<file path="config.mk">
export PLATFORM = asap7
export DESIGN_NAME = regfile_write_queue
export DESIGN_NICKNAME = d
export VERILOG_FILES = /design/src/rtl/regfile_write_queue.sv
export SDC_FILE = /design/constraint.sdc
export NUM_CORES = 1
export LEC_CHECK = 0
export BUFFER_PORTS_ARGS = -buffer_cell BUFx4_ASAP7_75t_R
export CAP_MARGIN = 15
export CELL_PAD_IN_SITES_DETAIL_PLACEMENT = 1
export CELL_PAD_IN_SITES_GLOBAL_PLACEMENT = 1
export CORE_UTILIZATION = 42
export CORNER = WC
export DETAILED_ROUTE_END_ITERATION = 10
export PLACE_DENSITY = 0.88
export SYNTH_ARGS = -nofsm -noshare
export SYNTH_HDL_FRONTEND = slang
export SYNTH_SLANG_ARGS = --single-unit
export TNS_END_PERCENT = 10
</file>
<file path="constraint.sdc">
# times in ps, capacitances in fF
create_clock -name clock -period 624 [get_ports clock]
set_input_delay 124.8 -clock clock [delete_from_list [all_inputs] [get_ports clock]]
set_output_delay 124.8 -clock clock [all_outputs]
set_load 2 [all_outputs]
</file>
<file path="src/rtl/regfile_write_queue.sv">
// regfile_write_queue: buffers register writeback requests and drains them,
// one per cycle, into the register file's single write port. Pending writes
// are forwarded to both read ports so reads never see stale data. Writes to
// register 0 are accepted and dropped.
//
// Ports:
//   clock, reset            rising-edge clock, async active-high reset
//   wb_valid/addr/data      writeback request from the pipeline
//   wb_ready                queue can accept a request this cycle
//   drain_en                register file write port available this cycle
//   write_en/write_reg_*    register file write port (head entry)
//   read_reg_{a,b}_addr     addresses currently read from the register file
//   fwd_{a,b}_hit/data      newest queued value overriding the register file
//   count                   occupied entries
module regfile_write_queue #(
  parameter int unsigned ADDRESS_WIDTH = 5,
  parameter int unsigned REG_SIZE      = 32,
  parameter int unsigned DEPTH         = 4
) (
  input  logic                       clock,
  input  logic                       reset,
  input  logic                       wb_valid,
  input  logic [ADDRESS_WIDTH-1:0]   wb_addr,
  input  logic [REG_SIZE-1:0]        wb_data,
  output logic                       wb_ready,
  input  logic                       drain_en,
  output logic                       write_en,
  output logic [ADDRESS_WIDTH-1:0]   write_reg_addr,
  output logic [REG_SIZE-1:0]        write_reg_data_in,
  input  logic [ADDRESS_WIDTH-1:0]   read_reg_a_addr,
  input  logic [ADDRESS_WIDTH-1:0]   read_reg_b_addr,
  output logic                       fwd_a_hit,
  output logic                       fwd_b_hit,
  output logic [REG_SIZE-1:0]        fwd_a_data,
  output logic [REG_SIZE-1:0]        fwd_b_data,
  output logic [$clog2(DEPTH):0]     count
);

  localparam int unsigned PTR_W = $clog2(DEPTH);
  localparam int unsigned CNT_W = PTR_W + 1;

  logic [ADDRESS_WIDTH-1:0] addr_q [DEPTH];
  logic [REG_SIZE-1:0]      data_q [DEPTH];
  logic [PTR_W-1:0]         head_q, head_d;
  logic [PTR_W-1:0]         tail_q, tail_d;
  logic [CNT_W-1:0]         count_q, count_d;

  logic accept;
  logic enq;
  logic deq;

  // Handshake and drain are driven from registered state plus drain_en only.
  assign wb_ready = (count_q < CNT_W'(DEPTH));
  assign write_en = (count_q != '0) && drain_en;
  assign accept   = wb_valid && wb_ready;
  assign enq      = accept && (wb_addr != '0);
  assign deq      = write_en;
  assign count    = count_q;

  // Head entry is masked to zero when the queue is empty.
  assign write_reg_addr    = (count_q != '0) ? addr_q[head_q] : '0;
  assign write_reg_data_in = (count_q != '0) ? data_q[head_q] : '0;

  // Pointer and occupancy next state.
  always_comb begin
    head_d  = head_q;
    tail_d  = tail_q;
    count_d = count_q;
    if (enq) tail_d = tail_q + PTR_W'(1);
    if (deq) head_d = head_q + PTR_W'(1);
    count_d = count_q + CNT_W'(enq) - CNT_W'(deq);
  end

  always_ff @(posedge clock or posedge reset) begin
    if (reset) begin
      head_q  <= '0;
      tail_q  <= '0;
      count_q <= '0;
    end else begin
      head_q  <= head_d;
      tail_q  <= tail_d;
      count_q <= count_d;
    end
  end

  // Entry storage needs no reset; only occupied slots are ever observed.
  always_ff @(posedge clock) begin
    if (enq) begin
      addr_q[tail_q] <= wb_addr;
      data_q[tail_q] <= wb_data;
    end
  end

  // Forwarding: walk oldest to newest so the newest match overwrites.
  // The head entry still counts while it is being drained this cycle.
  always_comb begin
    logic [PTR_W-1:0] idx;
    idx        = '0;
    fwd_a_hit  = 1'b0;
    fwd_b_hit  = 1'b0;
    fwd_a_data = '0;
    fwd_b_data = '0;
    for (int unsigned i = 0; i < DEPTH; i++) begin
      idx = head_q + PTR_W'(i);
      if (CNT_W'(i) < count_q) begin
        if ((read_reg_a_addr != '0) && (addr_q[idx] == read_reg_a_addr)) begin
          fwd_a_hit  = 1'b1;
          fwd_a_data = data_q[idx];
        end
        if ((read_reg_b_addr != '0) && (addr_q[idx] == read_reg_b_addr)) begin
          fwd_b_hit  = 1'b1;
          fwd_b_data = data_q[idx];
        end
      end
    end
  end

endmodule

</file>
==> flow_summary.ini, run 1 <==
[outcome]
outcome = finished, violations left
violations = negative setup slack

[min_path]
min_path_type = in -> async

[synthesis]
synthXorXnorAreaFrac = 0.0115
syn_inst = 1904
syn_area_per_cell_um2 = 0.110
yosys.area.top_type = DFFHQNx1
synthFlopType = DFFHQNx1
yosys_warnings = 1
synth_comb_area_leader = compound AO/OA/AOI/OAI gates
yosys.area_share.simple = 0.233
yosysSeqAreaShare = 0.219
ys_types = 35
postSynth.asyncResetShare = 0.0452
syn_area_um2 = 209
synth_area_leaders = DFFHQNx1, OA211x2, AO21x1, OA21x2, BUFx2
synth_compound_area_frac = 0.414
yosys_register_bits = 155
synthAdderAreaFrac = 0.00160
yosysTopAreaCellShare = 0.207

[final_layout]
fill_cells = 3454
fin_cells = 2283
areaGrowthSynthToFinish_pct = 18.5
nNetsFinal = 2158
multi_input_area_um2 = 139
ff_latch_area_um2 = 45.8
num_antenna_cells = 0
drive_above_1_share = 0.479
fin_util = 0.503

[sta]
setup_slack_ps = -250
clock_skew_ps = 14.0
maxSlewViolCount = 0
fmax_mhz = 1140
slew_headroom = 0.377
hold_viol = 0
rsz0062_at_grt = true
period_share = 1.40
worst_slew_pin_slew_ps = 199
finalCriticalPeriod_ps = 874
fin_setup_tns_ps = -18462
setup_viol = 101

[clock_network]
cts_buffer_depth = 2
cts_tree = built
clk_pin_slew_ps = 20
cts.htree.levels = 4
cts_buffers = 17
cts-root-buf = BUFx8
cts.sinks = 155
worstSkewPairLatency_ps = 122
hold_buffers = 0

[power]
p_sw_frac = 0.409
total_power_mw = 3.33
power.internal_mw = 1.97
p_comb_frac = 0.724
sequentialPowerShare = 0.177
ir_drop_uv = 4040
pwr-share-clk = 0.099
cellPowerDensity_nw_per_um2 = 13500
p_leak_nw = 3330
netSwitchingPower_mw = 1.36

[placement]
dp.cells = 2240
port_buffers = 158
hpwlAfterDp_um = 4830
gp_congestion = 0.586

[drt]
routed_wl_um = 7020
dr_total_vias = 19700
via_per_inst = 8.62
drc = 0
drt_iter0_drc = 528
dr.pass1.iters = 5
final_antenna_net_count = 0
routedWlPerCell_um = 3.07

[floorplan]
io_pins = 159
core_um2 = 493
die_h_um = 24.3
die_area_um2 = 591
die_w_um = 24.3
row_count = 82
start_util = 0.424

[global_routing]
grt_pass1_vias = 18400
grt_pass1_wl_um = 10300
grt_overflow = 0
grt_use_total = 0.140
grt_max_degree = 74

[worst_setup_path]
crit_chain = BUFx6f -> INVx8 -> OA211x2 -> OR3x1 -> AO22x1 -> OR3x2 -> BUFx12f -> OR3x1 -> OA211x2 -> BUFx4
cp_max_fo = 19
start_kind = flop
path_class = reg -> out
end_kind = output pin
worst_path_max_delay_cell = DFFASRHQNx1
required_ps = 499
critPathArrivalTime_ps = 749
crit_path_max_incr_delay_ps = 106

[flow_run]
max_cap_violations = 0
==> final timing paths <==
path	startpoint	endpoint	slack, ps	depth (start not counted)
min in group clock	wb_data[29]	data_q[2][29]	54	2
hold / removal	reset	tail_q[1]	41	2
hold reg to reg	data_q[1][31]	data_q[1][31]	108	2
setup / recovery	head_q[1]	fwd_a_data[20]	-250	10
max in group asynchronous	reset	count[1]	544	2
setup reg to reg	count[1]	count[2]	87	9
==> per-layer routing <==
metal,track usage,wire [µm]
M5,0.0382,266
M3,0.308,3610
M6,0,9
M2,0.284,2200
M4,0.0460,940
M7,0,0
==> repair_timing <==
action	in CTS	in global routing
hold endpoints to repair	0	0
setup buffers	5	1
cloned	4	1
gates resized for setup	73	20
endpoints found under the setup margin	101	103
pin swaps	9	21
==> worst max-delay path, delay by kind of cell, from the launching register on <==
kind / cells / cell delay (ps)
buffers and inverters: 4 / 156
AOI/OAI and AO/OA: 3 / 167
and+or+nand+nor: 3 / 181
DFF: 1 / 106
==> placed cells by master (no fill, tap or decap), types with 10 or more instances in the layout <==
cell / n
BUFx6f: 60
AO22x1: 34
NAND2x1: 145
AO32x1: 32
OR3x1: 57
AO221x1: 33
OR2x2: 36
DFFHQNx1: 148
BUFx12f: 10
INVx1: 130
BUFx16f: 16
BUFx2: 150
AND4x1: 38
XNOR2x2: 15
OA211x2: 264
OAI21x1: 27
AND2x2: 73
BUFx4: 157
AO21x1: 253
NOR2x1: 161
OA21x2: 147
BUFx3: 39
==> synthesized netlist by cell type, drive strengths merged, types with 7 or more instances <==
| cell | n |
|---|---|
| OR3 | 59 |
| OR2 | 36 |
| NAND2 | 153 |
| DFFHQN | 148 |
| BUF | 251 |
| OA211 | 264 |
| AND4 | 38 |
| OA21 | 147 |
| AO221 | 33 |
| AO21 | 255 |
| INV | 132 |
| NOR2 | 161 |
| AO32 | 32 |
| XNOR2 | 15 |
| AO22 | 37 |
| DFFASRHQN | 7 |
| AND2 | 74 |
| OAI21 | 27 |
==> flip-flops by register name, summed over array words and instances (netlist names) <==
name	flops
data_q	128
addr_q	20
count	3
head_q	2
tail_q	2
==> logic make-up (layout without fill, tap and decap cells) <==
kind of cell | Yosys count | count (layout)
adders and majority gates | 2 | 2
xor gates and xnor gates | 15 | 15
buffers and inverters | 383 | 592
DFF | 155 | 155
and+or+nand+nor | 541 | 541
other | 1 | 7
AOI/OAI and AO/OA | 807 | 807
==> power groups by stage <==
stage	Clock, mW	Combinational [mW]	Sequential, mW
2_1_floorplan	0	1.76	0.577
3_3_place_gp	0	2.25	0.590
3_5_place_dp	0	2.29	0.594
4_1_cts	0.330	2.36	0.589
5_1_grt	0.339	2.49	0.599
6_report	0.328	2.41	0.591
==> through the flow <==
step / setup slack (ps) / hold slack (ps) / cell area (µm²)
after floorplan: -68.4 / 104 / 209
after global placement: -117 / 106 / 235
after detailed placement: -125 / 107 / 235
after CTS: -230 / 42.9 / 247
after global routing: -261 / 36.4 / 248
final: -250 / 40.6 / 248
==> layout make-up <==
class | count | area share
multi-input combinational | 1365 | 0.559
sequential | 155 | 0.185
timing repair buffer | 428 | 0.176
clock buffer | 29 | 0.0333
inverter | 132 | 0.0239
tap | 164 | 0.0193
clock inverter | 3 | 0.00188
tie | 7 | 0.00124
Power figures use the tool's default switching activity.
==> inputs of run 2 (changes only) <==
--- a/config.mk
+++ b/config.mk
@@ -6,11 +6,11 @@
 export NUM_CORES = 1
 export LEC_CHECK = 0
 export BUFFER_PORTS_ARGS = -buffer_cell BUFx4_ASAP7_75t_R
-export CAP_MARGIN = 15
 export CELL_PAD_IN_SITES_DETAIL_PLACEMENT = 1
 export CELL_PAD_IN_SITES_GLOBAL_PLACEMENT = 1
 export CORE_UTILIZATION = 42
 export CORNER = WC
+export CTS_BUF_LIST = BUFx16f_ASAP7_75t_R
 export DETAILED_ROUTE_END_ITERATION = 10
 export PLACE_DENSITY = 0.88
 export SYNTH_ARGS = -nofsm -noshare
==> run 2 against run 1 <==
Against the previous run: critical endpoint unchanged; fmax grew 3.5%; total power fell by 1.7%; largest power group unchanged; routed wire length decreased by 1.5%; the run still ends with negative setup slack unresolved; sequential share of layout area is 0.13 points higher; critical path type unchanged; first-iteration DRC count grew 4.5%.
==> flow_summary.ini, run 2 (synthesized netlist as in run 1, its figures left out) <==
[worst_setup_path]
rr_endpoint = count[2]
required_ps = 499
path_class = reg -> out
start_kind = flop
cp_max_fo = 17
reg2reg_depth = 9
end_kind = output pin
r2r_setup_slack_ps = 89
crit_top_cell = BUFx6f
critPathArrivalTime_ps = 720
crit_path_max_incr_delay_ps = 87
r2r_start = count[2]
crit_chain = BUFx6f -> BUFx6f -> NAND2x1 -> OA211x2 -> OR3x1 -> AO22x1 -> OR3x2 -> BUFx6f -> OR2x2 -> OA211x2 -> BUFx4
worst_path_max_delay_cell = DFFASRHQNx1

[global_routing]
grt_use_total = 0.138
grt_overflow = 0
grt_pass1_vias = 18200
grt_max_degree = 74
grt_pass1_wl_um = 10200

[sta]
finalCriticalPeriod_ps = 844
worst_slew_pin_slew_ps = 208
period_share = 1.35
maxSlewViolCount = 0
setup_slack_ps = -220
fmax_mhz = 1180
rsz0062_at_grt = true
slew_headroom = 0.351
clock_skew_ps = 16.3
setup_viol = 97
hold_slack_ps = 69.5
hold_viol = 0

[placement]
gp_congestion = 0.586
placed_cell_area_um2 = 235
dp.cells = 2240
hpwlAfterDp_um = 4830
port_buffers = 158

[drt]
drt_iter0_drc = 552
routedWlPerCell_um = 3.03
via_per_inst = 8.59
drc = 0
routed_wl_um = 6910
final_antenna_net_count = 0
dr.pass1.iters = 6
dr_total_vias = 19600

[clock_network]
worstSkewPairLatency_ps = 93
cts.sinks = 155
cts.htree.levels = 4
cts_tree = built
cts-root-buf = BUFx16f
cts_buffer_depth = 2
clk_pin_slew_ps = 18
cts_buffers = 17
hold_buffers = 0

[final_layout]
num_antenna_cells = 0
drive_above_1_share = 0.475
final_common_cell = OA211x2
final_cell_mix = OA211x2, AO21x1, NOR2x1
largest_register_ffs = 128
final_area_um2 = 246
top_register = data_q
fin_cells = 2281
areaGrowthSynthToFinish_pct = 17.7
nNetsFinal = 2156
fill_cells = 3483

[min_path]
min_path_type = in -> async

[flow_run]
max_cap_violations = 0

[power]
ir_drop_uv = 4030
cellPowerDensity_nw_per_um2 = 13300
p_leak_nw = 3290
total_power_mw = 3.28

[floorplan]
die_h_um = 24.3
io_pins = 159
die_w_um = 24.3
start_util = 0.424
row_count = 82
die_area_um2 = 591
core_um2 = 493

[outcome]
violations = negative setup slack
outcome = finished, violations left
==> run 2: worst max-delay path by stage <==
stage               startpoint        endpoint  slack, ps  cells past startpoint
global route         head_q[0]  fwd_a_data[25]       -230                     11
finish               head_q[0]  fwd_a_data[20]       -220                     11
CTS                  head_q[0]  fwd_a_data[20]       -207                     11
floorplan            head_q[0]  fwd_a_data[10]        -68                     10
global placement     head_q[0]  fwd_a_data[24]       -117                     10
detailed placement   head_q[0]  fwd_a_data[20]       -125                     10
==> run 2: area by class of cell <==
cell class | count | area (µm²) | share of cell area
sequential | 155 | 45.8 | 0.186
multi-input combinational | 1365 | 138 | 0.563
clock buffer | 21 | 6.74 | 0.0274
inverter | 132 | 5.92 | 0.0241
tie | 7 | 0.306 | 0.00125
tap | 164 | 4.78 | 0.0194
timing repair buffer | 426 | 43.0 | 0.175
clock inverter | 11 | 0.919 | 0.00374
==> run 2: what timing repair did <==
action                                  CTS  global route
cloned                                    3             3
pin swaps                                 1            13
setup buffers                             1             2
gates resized for setup                  27            46
endpoints found under the setup margin   98           101
==> run 2: per-stage QoR <==
step,utilization,TNS [ps],worst slack [ps]
after floorplan,-,-3921,-68.4
after global placement,0.476,-6999,-117
after detailed placement,0.476,-7398,-125
after CTS,0.495,-15121,-207
after global routing,0.499,-16704,-230
final,0.499,-15587,-220
==> run 2: where the power goes <==
part / total [mW] / internal, mW / leakage (nW) / switching [mW]
Clock: 0.289 / 0.184 / 158 / 0.104
Sequential: 0.590 / 0.460 / 469 / 0.130
Combinational: 2.40 / 1.28 / 2660 / 1.12
Total: 3.28 / 1.92 / 3290 / 1.35
==> run 2: worst max-delay path, delay by kind of cell (launching register included) <==
| kind | cells | cell delay, ps |
|---|---|---|
| AOI/OAI and AO/OA | 3 | 175 |
| buffers and inverters | 4 | 168 |
| DFF | 1 | 87 |
| and+or+nand+nor | 4 | 189 |
==> run 2: layer usage <==
metal  track usage  vias up  wire (µm)
M7               0        -          0
M6               0        0          0
M5          0.0344        0        241
M4          0.0413      235        918
M3           0.304     1654       3550
M2           0.284    10600       2210
M1               -     7143          -
==> inputs of run 3 (changes only) <==
--- a/config.mk
+++ b/config.mk
@@ -8,10 +8,12 @@
 export BUFFER_PORTS_ARGS = -buffer_cell BUFx4_ASAP7_75t_R
 export CELL_PAD_IN_SITES_DETAIL_PLACEMENT = 1
 export CELL_PAD_IN_SITES_GLOBAL_PLACEMENT = 1
+export CORE_ASPECT_RATIO = 1.75
 export CORE_UTILIZATION = 42
 export CORNER = WC
-export CTS_BUF_LIST = BUFx16f_ASAP7_75t_R
+export CTS_BUF_LIST = BUFx4_ASAP7_75t_R BUFx8_ASAP7_75t_R BUFx16f_ASAP7_75t_R
 export DETAILED_ROUTE_END_ITERATION = 10
+export MAX_ROUTING_LAYER = M5
 export PLACE_DENSITY = 0.88
 export SYNTH_ARGS = -nofsm -noshare
 export SYNTH_HDL_FRONTEND = slang
==> run 3 against run 2 <==
Against the previous run: the flow still finishes with violations (negative setup slack); global-route usage is 4.1 points higher; core utilization is 0.83 points higher; design area is 1.1% higher; clock-buffer cell count is 2 lower; non-clock buffer count is 6 lower; flip-flop and latch count stayed put; sequential power is 1% lower; clock skew is 1.6 ps lower; register-to-register slack better by 11 ps; combinational power hardly changed; sequential share of layout area is 0.20 points lower; hold slack worse by 35 ps; largest power group unchanged.
==> flow_summary.ini, run 3 (synthesized netlist as in run 1, its figures left out) <==
[outcome]
outcome = finished, violations left
violations = negative setup slack

[floorplan]
die_h_um = 31.5
row_count = 108
die_area_um2 = 594
core_um2 = 490
start_util = 0.427
die_w_um = 18.9
io_pins = 159

[drt]
dr_wl_m4_um = 671
drc = 0
wl_m3_um = 3960
drt_iter0_drc = 530
highest_layer = M5
m2Wirelength_um = 1990
via_per_inst = 8.32
dr.pass1.iters = 4
dr_total_vias = 19400
routed_wl_um = 7000
final_antenna_net_count = 0
routedWlPerCell_um = 3.01

[sta]
finalCriticalPeriod_ps = 871
maxSlewViolCount = 0
rsz0062_at_grt = true
worst_slew_pin_slew_ps = 191
slew_headroom = 0.404
fmax_mhz = 1150
setup_viol = 101
setup_slack_ps = -247
period_share = 1.40
clock_skew_ps = 14.7
hold_viol = 0

[final_layout]
final_area_um2 = 249
largest_register_ffs = 128
fill_cells = 3451
final_common_cell = OA211x2
nNetsFinal = 2150
drive_above_1_share = 0.480
areaGrowthSynthToFinish_pct = 18.9
num_antenna_cells = 0
top_register = data_q
final_cell_mix = OA211x2, AO21x1, NOR2x1

[power]
total_power_mw = 3.29
p_leak_nw = 3320
ir_drop_uv = 4220
cellPowerDensity_nw_per_um2 = 13200

[global_routing]
grt_max_degree = 89
grt_pass1_wl_um = 10200
grt_use_total = 0.179
grt_overflow = 0
grt_pass1_vias = 18700

[clock_network]
cts.sinks = 155
cts_buffers = 17
cts-root-buf = BUFx8
clk_pin_slew_ps = 22
hold_buffers = 0
cts.htree.levels = 4
worstSkewPairLatency_ps = 121
cts_buffer_depth = 2
cts_tree = built

[placement]
hpwlAfterDp_um = 4990
dp_slack_ps = -129
gp_congestion = 0.718
port_buffers = 158
placed_cell_area_um2 = 235

[worst_setup_path]
cp_max_fo = 13
path_class = reg -> out
r2r_setup_slack_ps = 101
end_kind = output pin
start_kind = flop
required_ps = 499
critPathArrivalTime_ps = 746

[flow_run]
max_cap_violations = 0

[min_path]
min_path_type = in -> async
[run 3: changes by cell type in the layout (fill, tap and decap cells not counted), moves of 3 or more]
cell,before,now
BUFx2,155,142
AO22x1,37,29
AO22x2,0,8
INVx6,0,7
BUFx4,157,152
BUFx4f,3,8
INVx2,5,0
BUFx10,5,1
BUFx12f,8,12
BUFx3,33,37
BUFx5,4,8
BUFx6f,61,58
NAND2x1,150,147
NAND2x2,3,6
[run 3: path summary, 6_finish.rpt]
path / cells after the start / endpoint / start
min reg2reg: 2 / data_q[1][4] / data_q[1][4]
max in group asynchronous: 2 / head_q[0] / reset
max reg2reg: 9 / count[2] / count[1]
min in group clock: 2 / data_q[0][0] / wb_data[0]
min: 2 / count[0] / reset
max: 10 / fwd_a_data[5] / head_q[1]
[run 3: metal layers]
metal,global-route usage,up-vias
M6,-,0
M5,0.0513,0
M2,0.242,10500
M4,0.0251,277
M3,0.337,1399
M7,-,-
M1,-,7132
[run 3: final cells by class]
class / count / area [µm²] / area share
clock buffers: 19 / 5.80 / 0.0234
clock inverters: 13 / 2.27 / 0.00915
inverters: 132 / 5.92 / 0.0238
multi-input cells: 1365 / 139 / 0.558
flip-flops and latches: 155 / 45.8 / 0.184
well taps: 216 / 6.30 / 0.0253
tie cells: 7 / 0.306 / 0.00123
repair buffers: 420 / 43.4 / 0.175
[run 3: worst max-delay path, stage by stage (launching register included)]
cell         delay [ps]
DFFASRHQNx1         105
BUFx6f               47
BUFx6f               32
OA211x2              64
OR3x1                53
AO221x1              51
OR3x2                75
BUFx6f               46
OR2x2                38
OA211x2              59
BUFx4                46
[run 3: metrics by stage]
stage                     TNS (ps)   util  instances  hold WS, ps
after floorplan              -3921      -       1910          104
after global placement       -6840  0.480       2280          107
after detailed placement     -7464  0.480       2280          106
after CTS                   -18844  0.502       2324         29.2
after global routing        -19664  0.507       2327         34.0
final                       -18516  0.507       2327         34.0
[run 3: report_power, final]
group	internal, mW	leakage [nW]	total (mW)	switching [mW]
Clock	0.169	153	0.287	0.118
Sequential	0.459	469	0.584	0.125
Combinational	1.28	2700	2.42	1.13
[run 3: repair_timing]
item / CTS / global route
setup endpoints to repair: 102 / 104
resized for setup: 40 / 70
pin swaps: 5 / 30
setup buffers: 7 / 1
gates cloned: 5 / 3
